$ cat src/rtl/sine_sched_pkg.sv
// Shared constants, phase type and scheduler state encoding for the sine voice scheduler.
package sine_sched_pkg;

  localparam int PERIOD   = 501;
  localparam int FRAC     = 6;
  localparam int PHASE_W  = 10 + FRAC;
  localparam int MIDSCALE = 127;
  localparam int LUT_AW   = 10;

  typedef logic [PHASE_W-1:0] phase_t;

  typedef enum logic [1:0] {
    IDLE,
    FETCH,
    ACCUM,
    OUT
  } sched_state_t;

endpackage

$ cat src/rtl/sine_phase_wrap.sv
// Combinational modulo-LIMIT phase adder; both inputs are assumed below LIMIT.
module sine_phase_wrap #(
  parameter int PHASE_W = sine_sched_pkg::PHASE_W,
  parameter int LIMIT   = sine_sched_pkg::PERIOD << sine_sched_pkg::FRAC
) (
  input  logic [PHASE_W-1:0] phase_i,
  input  logic [PHASE_W-1:0] inc_i,
  output logic [PHASE_W-1:0] next_o
);

  logic [PHASE_W:0] sum;

  always_comb begin
    sum = {1'b0, phase_i} + {1'b0, inc_i};
    if (sum >= (PHASE_W+1)'(LIMIT)) begin
      next_o = PHASE_W'(sum - (PHASE_W+1)'(LIMIT));
    end else begin
      next_o = sum[PHASE_W-1:0];
    end
  end

endmodule

$ cat src/rtl/sine_voice_sched.sv
// Time-shares one sine LUT among NUM_VOICES phase accumulators and emits their averaged mix.
// Optional SINE_SCHED_OVR_CNT_EN adds a saturating dropped-tick counter output ovr_count.
module sine_voice_sched #(
  parameter int NUM_VOICES = 4,
  parameter int FRAC       = sine_sched_pkg::FRAC,
  parameter int PERIOD     = sine_sched_pkg::PERIOD,
  localparam int VW        = (NUM_VOICES > 1) ? $clog2(NUM_VOICES) : 1,
  localparam int PW        = 10 + FRAC
) (
  input  logic                              s_clk,
  input  logic                              s_rst_n,
  input  logic                              sample_tick,
  input  logic                              cfg_we,
  input  logic [VW-1:0]                     cfg_voice,
  input  logic [PW-1:0]                     cfg_inc,
  input  logic                              cfg_en,
  output logic [sine_sched_pkg::LUT_AW-1:0] lut_addr,
  input  logic [7:0]                        lut_data,
  output logic [7:0]                        mix_out,
  output logic                              mix_valid,
  output logic                              busy,
  output logic                              overrun
`ifdef SINE_SCHED_OVR_CNT_EN
  ,
  output logic [7:0]                        ovr_count
`endif
);
  import sine_sched_pkg::*;

  localparam int SHIFT = $clog2(NUM_VOICES);
  localparam int SW    = 8 + SHIFT;
  localparam int LIM   = PERIOD << FRAC;
  localparam logic [PW-1:0] INC_MAX = PW'(LIM - 1);

  function automatic logic [PW-1:0] sat_inc(input logic [PW-1:0] inc);
    return (int'(inc) >= LIM) ? INC_MAX : inc;
  endfunction

  sched_state_t          state_q, state_d;
  logic [VW-1:0]         v_q;
  logic [SW-1:0]         sum_q;
  logic [PW-1:0]         phase_q [NUM_VOICES];
  logic [PW-1:0]         inc_q   [NUM_VOICES];
  logic [NUM_VOICES-1:0] en_q;
  logic [9:0]            lut_addr_q;
  logic [7:0]            mix_out_q;
  logic                  mix_valid_q;
  logic [PW-1:0]         next_phase;
  logic [7:0]            samp;
  logic                  last_voice;
  logic                  tick_drop;

  sine_phase_wrap #(
    .PHASE_W (PW),
    .LIMIT   (LIM)
  ) u_wrap (
    .phase_i (phase_q[v_q]),
    .inc_i   (inc_q[v_q]),
    .next_o  (next_phase)
  );

  assign last_voice = (int'(v_q) == NUM_VOICES - 1);
  assign tick_drop  = sample_tick && (state_q != IDLE);
  assign busy       = (state_q != IDLE);
  assign lut_addr   = lut_addr_q;
  assign mix_out    = mix_out_q;
  assign mix_valid  = mix_valid_q;

  always_comb begin
    samp = en_q[v_q] ? lut_data : 8'(MIDSCALE);
  end

  always_comb begin
    state_d = state_q;
    case (state_q)
      IDLE:    if (sample_tick) state_d = FETCH;
      FETCH:   state_d = ACCUM;
      ACCUM:   state_d = last_voice ? OUT : FETCH;
      OUT:     state_d = IDLE;
      default: state_d = IDLE;
    endcase
  end

  always_ff @(posedge s_clk or negedge s_rst_n) begin
    if (!s_rst_n) begin
      state_q <= IDLE;
    end else begin
      state_q <= state_d;
    end
  end

  // Sweep datapath: FETCH registers the LUT address, ACCUM consumes the returned sample.
  always_ff @(posedge s_clk or negedge s_rst_n) begin
    if (!s_rst_n) begin
      v_q         <= '0;
      sum_q       <= '0;
      lut_addr_q  <= '0;
      mix_out_q   <= 8'(MIDSCALE);
      mix_valid_q <= 1'b0;
    end else begin
      mix_valid_q <= 1'b0;
      case (state_q)
        IDLE: begin
          if (sample_tick) begin
            v_q   <= '0;
            sum_q <= '0;
          end
        end
        FETCH: lut_addr_q <= phase_q[v_q][PW-1:FRAC];
        ACCUM: begin
          sum_q <= sum_q + SW'(samp);
          v_q   <= v_q + VW'(1);
        end
        OUT: begin
          mix_out_q   <= 8'(sum_q >> SHIFT);
          mix_valid_q <= 1'b1;
        end
        default: ;
      endcase
    end
  end

  // A disabling config write overrides an advance landing on the same edge.
  always_ff @(posedge s_clk or negedge s_rst_n) begin
    if (!s_rst_n) begin
      for (int i = 0; i < NUM_VOICES; i++) begin
        phase_q[i] <= '0;
        inc_q[i]   <= '0;
      end
      en_q <= '0;
    end else begin
      for (int i = 0; i < NUM_VOICES; i++) begin
        if (state_q == ACCUM && int'(v_q) == i && en_q[i]) begin
          phase_q[i] <= next_phase;
        end
        if (cfg_we && int'(cfg_voice) == i) begin
          inc_q[i] <= sat_inc(cfg_inc);
          en_q[i]  <= cfg_en;
          if (!cfg_en) phase_q[i] <= '0;
        end
      end
    end
  end

`ifdef SINE_SCHED_OVR_CNT_EN
  logic [7:0] ovr_cnt_q;

  always_ff @(posedge s_clk or negedge s_rst_n) begin
    if (!s_rst_n) begin
      ovr_cnt_q <= '0;
    end else if (tick_drop && ovr_cnt_q != 8'hFF) begin
      ovr_cnt_q <= ovr_cnt_q + 8'd1;
    end
  end

  assign ovr_count = ovr_cnt_q;
  assign overrun   = (ovr_cnt_q != 8'd0);
`else
  logic overrun_q;

  always_ff @(posedge s_clk or negedge s_rst_n) begin
    if (!s_rst_n) begin
      overrun_q <= 1'b0;
    end else if (tick_drop) begin
      overrun_q <= 1'b1;
    end
  end

  assign overrun = overrun_q;
`endif

endmodule

$ cat config.mk
export PLATFORM = ihp-sg13g2
export DESIGN_NAME = sine_voice_sched
export DESIGN_NICKNAME = d
export VERILOG_FILES = /design/src/rtl/sine_sched_pkg.sv /design/src/rtl/sine_phase_wrap.sv /design/src/rtl/sine_voice_sched.sv
export SDC_FILE = /design/constraint.sdc
export NUM_CORES = 1
export LEC_CHECK = 0
export BUFFER_PORTS_ARGS = -buffer_cell sg13g2_buf_2
export CELL_PAD_IN_SITES_DETAIL_PLACEMENT = 1
export CELL_PAD_IN_SITES_GLOBAL_PLACEMENT = 1
export CORE_ASPECT_RATIO = 2
export CORE_MARGIN = 20
export CORE_UTILIZATION = 45
export DETAILED_ROUTE_END_ITERATION = 8
export PLACE_DENSITY_LB_ADDON = 0.1
export SLEW_MARGIN = 20
export SYNTH_ARGS = -nofsm -noshare
export SYNTH_HDL_FRONTEND = slang
export SYNTH_SLANG_ARGS = --single-unit
$ cat constraint.sdc
create_clock -name s_clk -period 3.18 [get_ports s_clk]
set_clock_uncertainty 0.15 [all_clocks]
set_input_delay 0.477 -clock s_clk [delete_from_list [all_inputs] [get_ports s_clk]]
set_output_delay 0.477 -clock s_clk [all_outputs]
set_load 0.1 [all_outputs]
==> impl_metrics.toml, run 1 <==
[run_status]
outcome = "finished, violations left"
violations = "max-fanout violations"

[placed_design]
dp_hpwl_um = 29100
globalplace.congestion = 0.492
io_buffers = 51

[worst_setup_path]
r2r_cells = 17
crit_path_end_kind = "flop"
path_cells = "buf_8 > mux4_1 > buf_1 > nand3_1 > a221oi_1 > buf_2 > o21ai_1 > a221oi_1 > nor2_2 > a21o_1 > a21oi_2 > buf_1 > and2_1 > a21oi_1 > o21ai_1 > o21ai_1 > o21ai_1"
cp-start-kind = "flop"
critPathMostFrequentCell = "o21ai_1"
critical_path.max_stage_delay_ns = 0.27
worstPathMaxFanout = 8
critPathKind = "reg2reg"
cp.required_ns = 3.27
cpMaxStageDelayCell = "mux4_1"
ff2ff_setup_slack_ns = 0.22
cp_data_arrival_time_ns = 3.05

[layout]
multiInputGateArea_um2 = 7900
syn2layout_area_growth_pct = 13.6
antenna_cells = 0
fin_nets = 1224
regArea_um2 = 7940
drive_gt1_frac = 0.125
fillers = 2452

[clock_network]
cts_hold_buf = 0
cts_tree = "done"
cts_inserted_buffers = 49
clk_path_buf_depth = 3
clk_latency_ns = 0.38
clockRootBuffer = "buf_8"
path_clk_slew_ns = 0.03
clkSinkCount = 162
htreeDepth = 5

[synth]
synth_top_area_frac = 0.469
synth_common_cells = "dfrbpq_1, nand2_1, o21ai_1"
yosys.area.top_type = "dfrbpq_1"
avgSynthCellArea_um2 = 16.5
netlist_instances = 1025
netlist_area_um2 = 16900
yosysSeqAreaShare = 0.469
synth_area_leaders = "dfrbpq_1, o21ai_1, mux4_1"
synth_cell_types = 37
syn_nets = 1056
yosys_warnings = 1
synthFlopType = "dfrbpq_1"
yosys_register_bits = 162

[floorplan]
rows = 71
initial_core_util = 0.461
die_x_um = 177
core_area_um2 = 36700
tap-cell-count = 0
die_h_um = 314
die-area_um2 = 55700
ios = 52

[sta]
drv_fanout = 1
rsz0062_at_grt = "no"
tns_ns = 0
period_needed_ns = 2.96
timing.fmax_mhz = 337
slew_headroom = 0.807
finalHoldViolCount = 0
period_share = 0.932
tightest_slew_ns = 0.485
slew_viol_final = 0
finalSetupViolCount = 0

[pwr]
power_density_nw_per_um2 = 536
p_total_mw = 10.3
leakage_nw = 1100
ir_worst_vdd_mv = 5.84

[global_routing]
grt_pass1_vias = 7972
grt_remaining_overflow = 0
grt_pass1_wl_um = 56900
track_usage = 0.0909
grt_max_degree = 17
antenna_found_initial = 0

[worst_hold_path]
hold_path.class = "reg2reg"
whs_path_depth = 2

[routing]
drc = 0
firstDrtPassIters = 5
dr_wl_metal4_um = 2000
wl_um = 37200
drt_iter0_markers = 452
wl_metal2_um = 21900
dr_wl_metal3_um = 13400
ant_nets = 0
via_count = 7967
vias_per_cell = 6.68
post_drt_wl_per_cell_um = 31.2

[job]
drv_cap = 0
==> cells by family after synthesis <==
| family | count (synthesis) | share of synthesized area |
|---|---|---|
| xor gates and xnor gates | 31 | 0.0266 |
| muxes | 47 | 0.0882 |
| DFF | 162 | 0.469 |
| buffers and inverters | 122 | 0.0646 |
| and+or+nand+nor | 410 | 0.206 |
| AOI/OAI and AO/OA | 253 | 0.146 |
==> metrics by stage <==
| step | util | instance area, um2 | hold slack [ns] | worst slack, ns | instances |
|---|---|---|---|---|---|
| 6_report | 0.524 | 19200 | 0.128 | 0.215 | 1193 |
| 5_1_grt | 0.524 | 19200 | 0.127 | 0.0226 | 1193 |
| 4_1_cts | 0.521 | 19100 | 0.133 | 0.0105 | 1189 |
| 3_5_place_dp | 0.480 | 17600 | 0.125 | 0.00490 | 1138 |
| 3_3_place_gp | 0.480 | 17600 | 0.118 | 0.122 | 1138 |
| 2_1_floorplan | - | 16900 | 0.107 | 0.495 | 1025 |
==> final timing paths <==
kind | startpoint | end
hold / removal | mix_out[4] | mix_out[4]
hold reg to reg | mix_out[4] | mix_out[4]
setup / recovery | v_q[0] | phase_q[62]
setup reg to reg | v_q[0] | phase_q[62]
max in group asynchronous | s_rst_n | sum_q[2]
min in group asynchronous | s_rst_n | phase_q[56]
==> layer usage <==
layer | global-route usage | share of wire | vias up
Metal1 | - | - | 4052
Metal2 | 0.263 | 0.59 | 3695
Metal3 | 0.114 | 0.36 | 220
Metal4 | 0.00421 | 0.054 | 0
Metal5 | 0 | 0 | -
==> report_power, final <==
group / internal, mW / total [mW] / switching, mW
Sequential: 3.60 / 3.85 / 0.246
Combinational: 1.67 / 4.28 / 2.61
Clock: 1.49 / 2.18 / 0.687
Total: 6.77 / 10.3 / 3.54
==> placed cells by master (no fill, tap or decap), types with 20 or more instances in the layout <==
master,instances
xnor2_1,20
nor2_1,84
buf_8,37
a21oi_1,66
dfrbpq_1,160
buf_1,125
inv_1,42
buf_2,67
nor3_1,28
o21ai_1,140
mux4_1,32
nand3_1,33
nand2_1,161
==> repair_timing <==
item / 4_1_cts / 5_1_grt
setup buffers: 0 / 4
setup endpoints to repair: 0 / 35
gates resized for setup: 0 / 14
==> area by class of cell <==
| class | instances | share of cell area |
|---|---|---|
| timing repair buffer | 199 | 0.0860 |
| multi-input combinational | 741 | 0.411 |
| clock buffer | 49 | 0.0782 |
| inverter | 40 | 0.0113 |
| clock inverter | 2 | 0.000566 |
| sequential | 162 | 0.413 |
==> worst max-delay path, delay by kind of cell, from the launching register on <==
family / cells / cell delay, ns
buffers and inverters: 4 / 0.52
DFF: 1 / 0.24
muxes: 1 / 0.27
AOI/OAI and AO/OA: 9 / 1.27
and+or+nand+nor: 3 / 0.40
==> flip-flops by register name, indices dropped and copies added (netlist names) <==
signal	count
overrun	1
mix_out	8
lut_addr	10
phase_q	64
v_q	2
inc_q	60
sum_q	10
en_q	4
state_q	2
mix_valid	1
(Power assumes the default switching activity.)
==> run 2: changes to the inputs <==
CORE_UTILIZATION = 50   (was 45)
==> run 2 against run 1 <==
Net effect: the run still ends with max-fanout violations unresolved; via count rose by 1.1%; register-to-register slack got worse by 0.07 ns; total power fell by 0.81%; final cell count fell by 1.3%; count of clock-buffer cells in the layout did not move; sequential cell count did not move; sequential share of layout area rose by 0.25 points; design area fell by 0.62%; critical path depth rose by 2; non-clock buffer count fell by 15; critical endpoint is now phase_q[26]; largest power group unchanged.
==> impl_metrics.toml, run 2 (same netlist as run 1, synthesis figures left out) <==
[layout]
fin_nets = 1209
stdcell_area_um2 = 19100
mostFrequentLayoutCells = "nand2_1, dfrbpq_1, o21ai_1"
largest_reg_flops = 64
largest-register = "phase_q"
drive_gt1_frac = 0.121
top_regs = "phase_q: 64 flops, inc_q: 60 flops"
syn2layout_area_growth_pct = 12.9
mostFrequentLayoutCell = "nand2_1"
multiInputGateArea_um2 = 7900
fillers = 2180
antenna_cells = 0
regArea_um2 = 7940

[floorplan]
ios = 52
die_h_um = 300
initial_core_util = 0.508
die-area_um2 = 51000
rows = 68
die_x_um = 170
core_area_um2 = 33300
tap-cell-count = 0

[routing]
firstDrtPassIters = 5
wl_metal2_um = 23000
dr.max_layer_used = "Metal5"
ant_nets = 0
dr_wl_metal3_um = 12900
dr_wl_metal4_um = 1980
drt_iter0_markers = 390
post_drt_wl_per_cell_um = 32.2
wl_um = 38000
vias_per_cell = 6.84
drc = 0
via_count = 8052

[sta]
period_needed_ns = 3.04
finalHoldViolCount = 0
rsz0062_at_grt = "yes"
hold_slack_ns = 0.129
timing.fmax_mhz = 329
tns_ns = 0
drv_fanout = 1
slew_headroom = 0.807
period_share = 0.955
slew_viol_final = 0
finalSetupViolCount = 0
tightest_slew_ns = 0.485

[worst_setup_path]
rr_endpoint = "phase_q[26]"
critPathKind = "reg2reg"
worstPathMaxFanout = 8
cp-start-kind = "flop"
critical_path.endpoint = "phase_q[26]"
cp-startpoint = "v_q[1]"
r2r_cells = 19
crit_path_end_kind = "flop"
ff2ff_setup_slack_ns = 0.14
cp_data_arrival_time_ns = 3.12
cp.required_ns = 3.27
r2r-start = "v_q[1]"

[global_routing]
grt_pass1_vias = 7957
track_usage = 0.101
grt_max_degree = 17
grt_pass1_wl_um = 57300
antenna_found_initial = 0
grt_remaining_overflow = 0

[clock_network]
clk_path_buf_depth = 3
cts_tree = "done"
path_clk_slew_ns = 0.03
clkSinkCount = 162
clk_latency_ns = 0.38
cts_inserted_buffers = 49
clockRootBuffer = "buf_8"
htreeDepth = 5

[pwr]
leakage_nw = 900
power_density_nw_per_um2 = 535
p_total_mw = 10.2
ir_worst_vdd_mv = 28.5

[run_status]
violations = "max-fanout violations"
outcome = "finished, violations left"

[placed_design]
globalplace.congestion = 0.494
placed_area_um2 = 17400
io_buffers = 51
dp_hpwl_um = 29100

[worst_hold_path]
hold_path.class = "reg2reg"

[job]
drv_cap = 0
run 2: layer usage:
metal | vias up | track usage
Metal1 | 4013 | -
Metal2 | 3806 | 0.298
Metal3 | 231 | 0.120
Metal4 | 2 | 0.00641
Metal5 | - | 0
run 2: timing repair:
| item | in CTS | in global routing |
|---|---|---|
| gates resized for setup | 1 | 9 |
| setup endpoints to repair | 16 | 36 |
| hold buffers | 0 | 0 |
| setup buffers | 1 | 18 |
| pin swaps | 1 | 7 |
run 2: critical path: stages, from the launching register on:
cell and delay, ns:
dfrbpq_1 0.23, buf_8 0.12, buf_1 0.12, mux4_1 0.22
buf_4 0.11, nor2_2 0.09, nor4_2 0.08, a221oi_1 0.23
buf_2 0.15, nor2_2 0.04, xnor2_1 0.19, a21o_1 0.20
a21oi_2 0.08, a221oi_1 0.15, buf_2 0.13, a21o_2 0.08
nand4_1 0.14, buf_2 0.17, and3_1 0.11, nor3_2 0.09
run 2: area by class of cell:
cell class                 instances  share of cell area
clock inverter                     2            0.000570
timing repair buffer             184              0.0802
inverter                          40              0.0114
multi-input combinational        741               0.414
sequential                       162               0.415
clock buffer                      49              0.0787
run 2: worst min-delay path by stage:
stage / from / endpoint / slack (ns) / cells past startpoint
after detailed placement: inc_q[46] / inc_q[46] / 0.13 / 2
after global placement: inc_q[41] / inc_q[41] / 0.12 / 2
after global routing: sample_tick / overrun / 0.12 / 2
final: inc_q[46] / inc_q[46] / 0.13 / 2
after CTS: sample_tick / overrun / 0.13 / 2
after floorplan: sum_q[7] / mix_out[5] / 0.11 / 1
run 2: stage by stage:
stage          std cells  worst slack, ns   util
2_1_floorplan       1025            0.495      -
3_3_place_gp        1108          -0.0880  0.523
3_5_place_dp        1108           -0.103  0.523
4_1_cts             1160           0.0458  0.569
5_1_grt             1178          -0.0379  0.574
6_report            1178            0.144  0.574
run 2: power breakdown:
group          total [mW]  internal, mW  switching (mW)
registers            3.87          3.60           0.266
logic                4.15          1.58            2.57
clock network        2.20          1.49           0.707
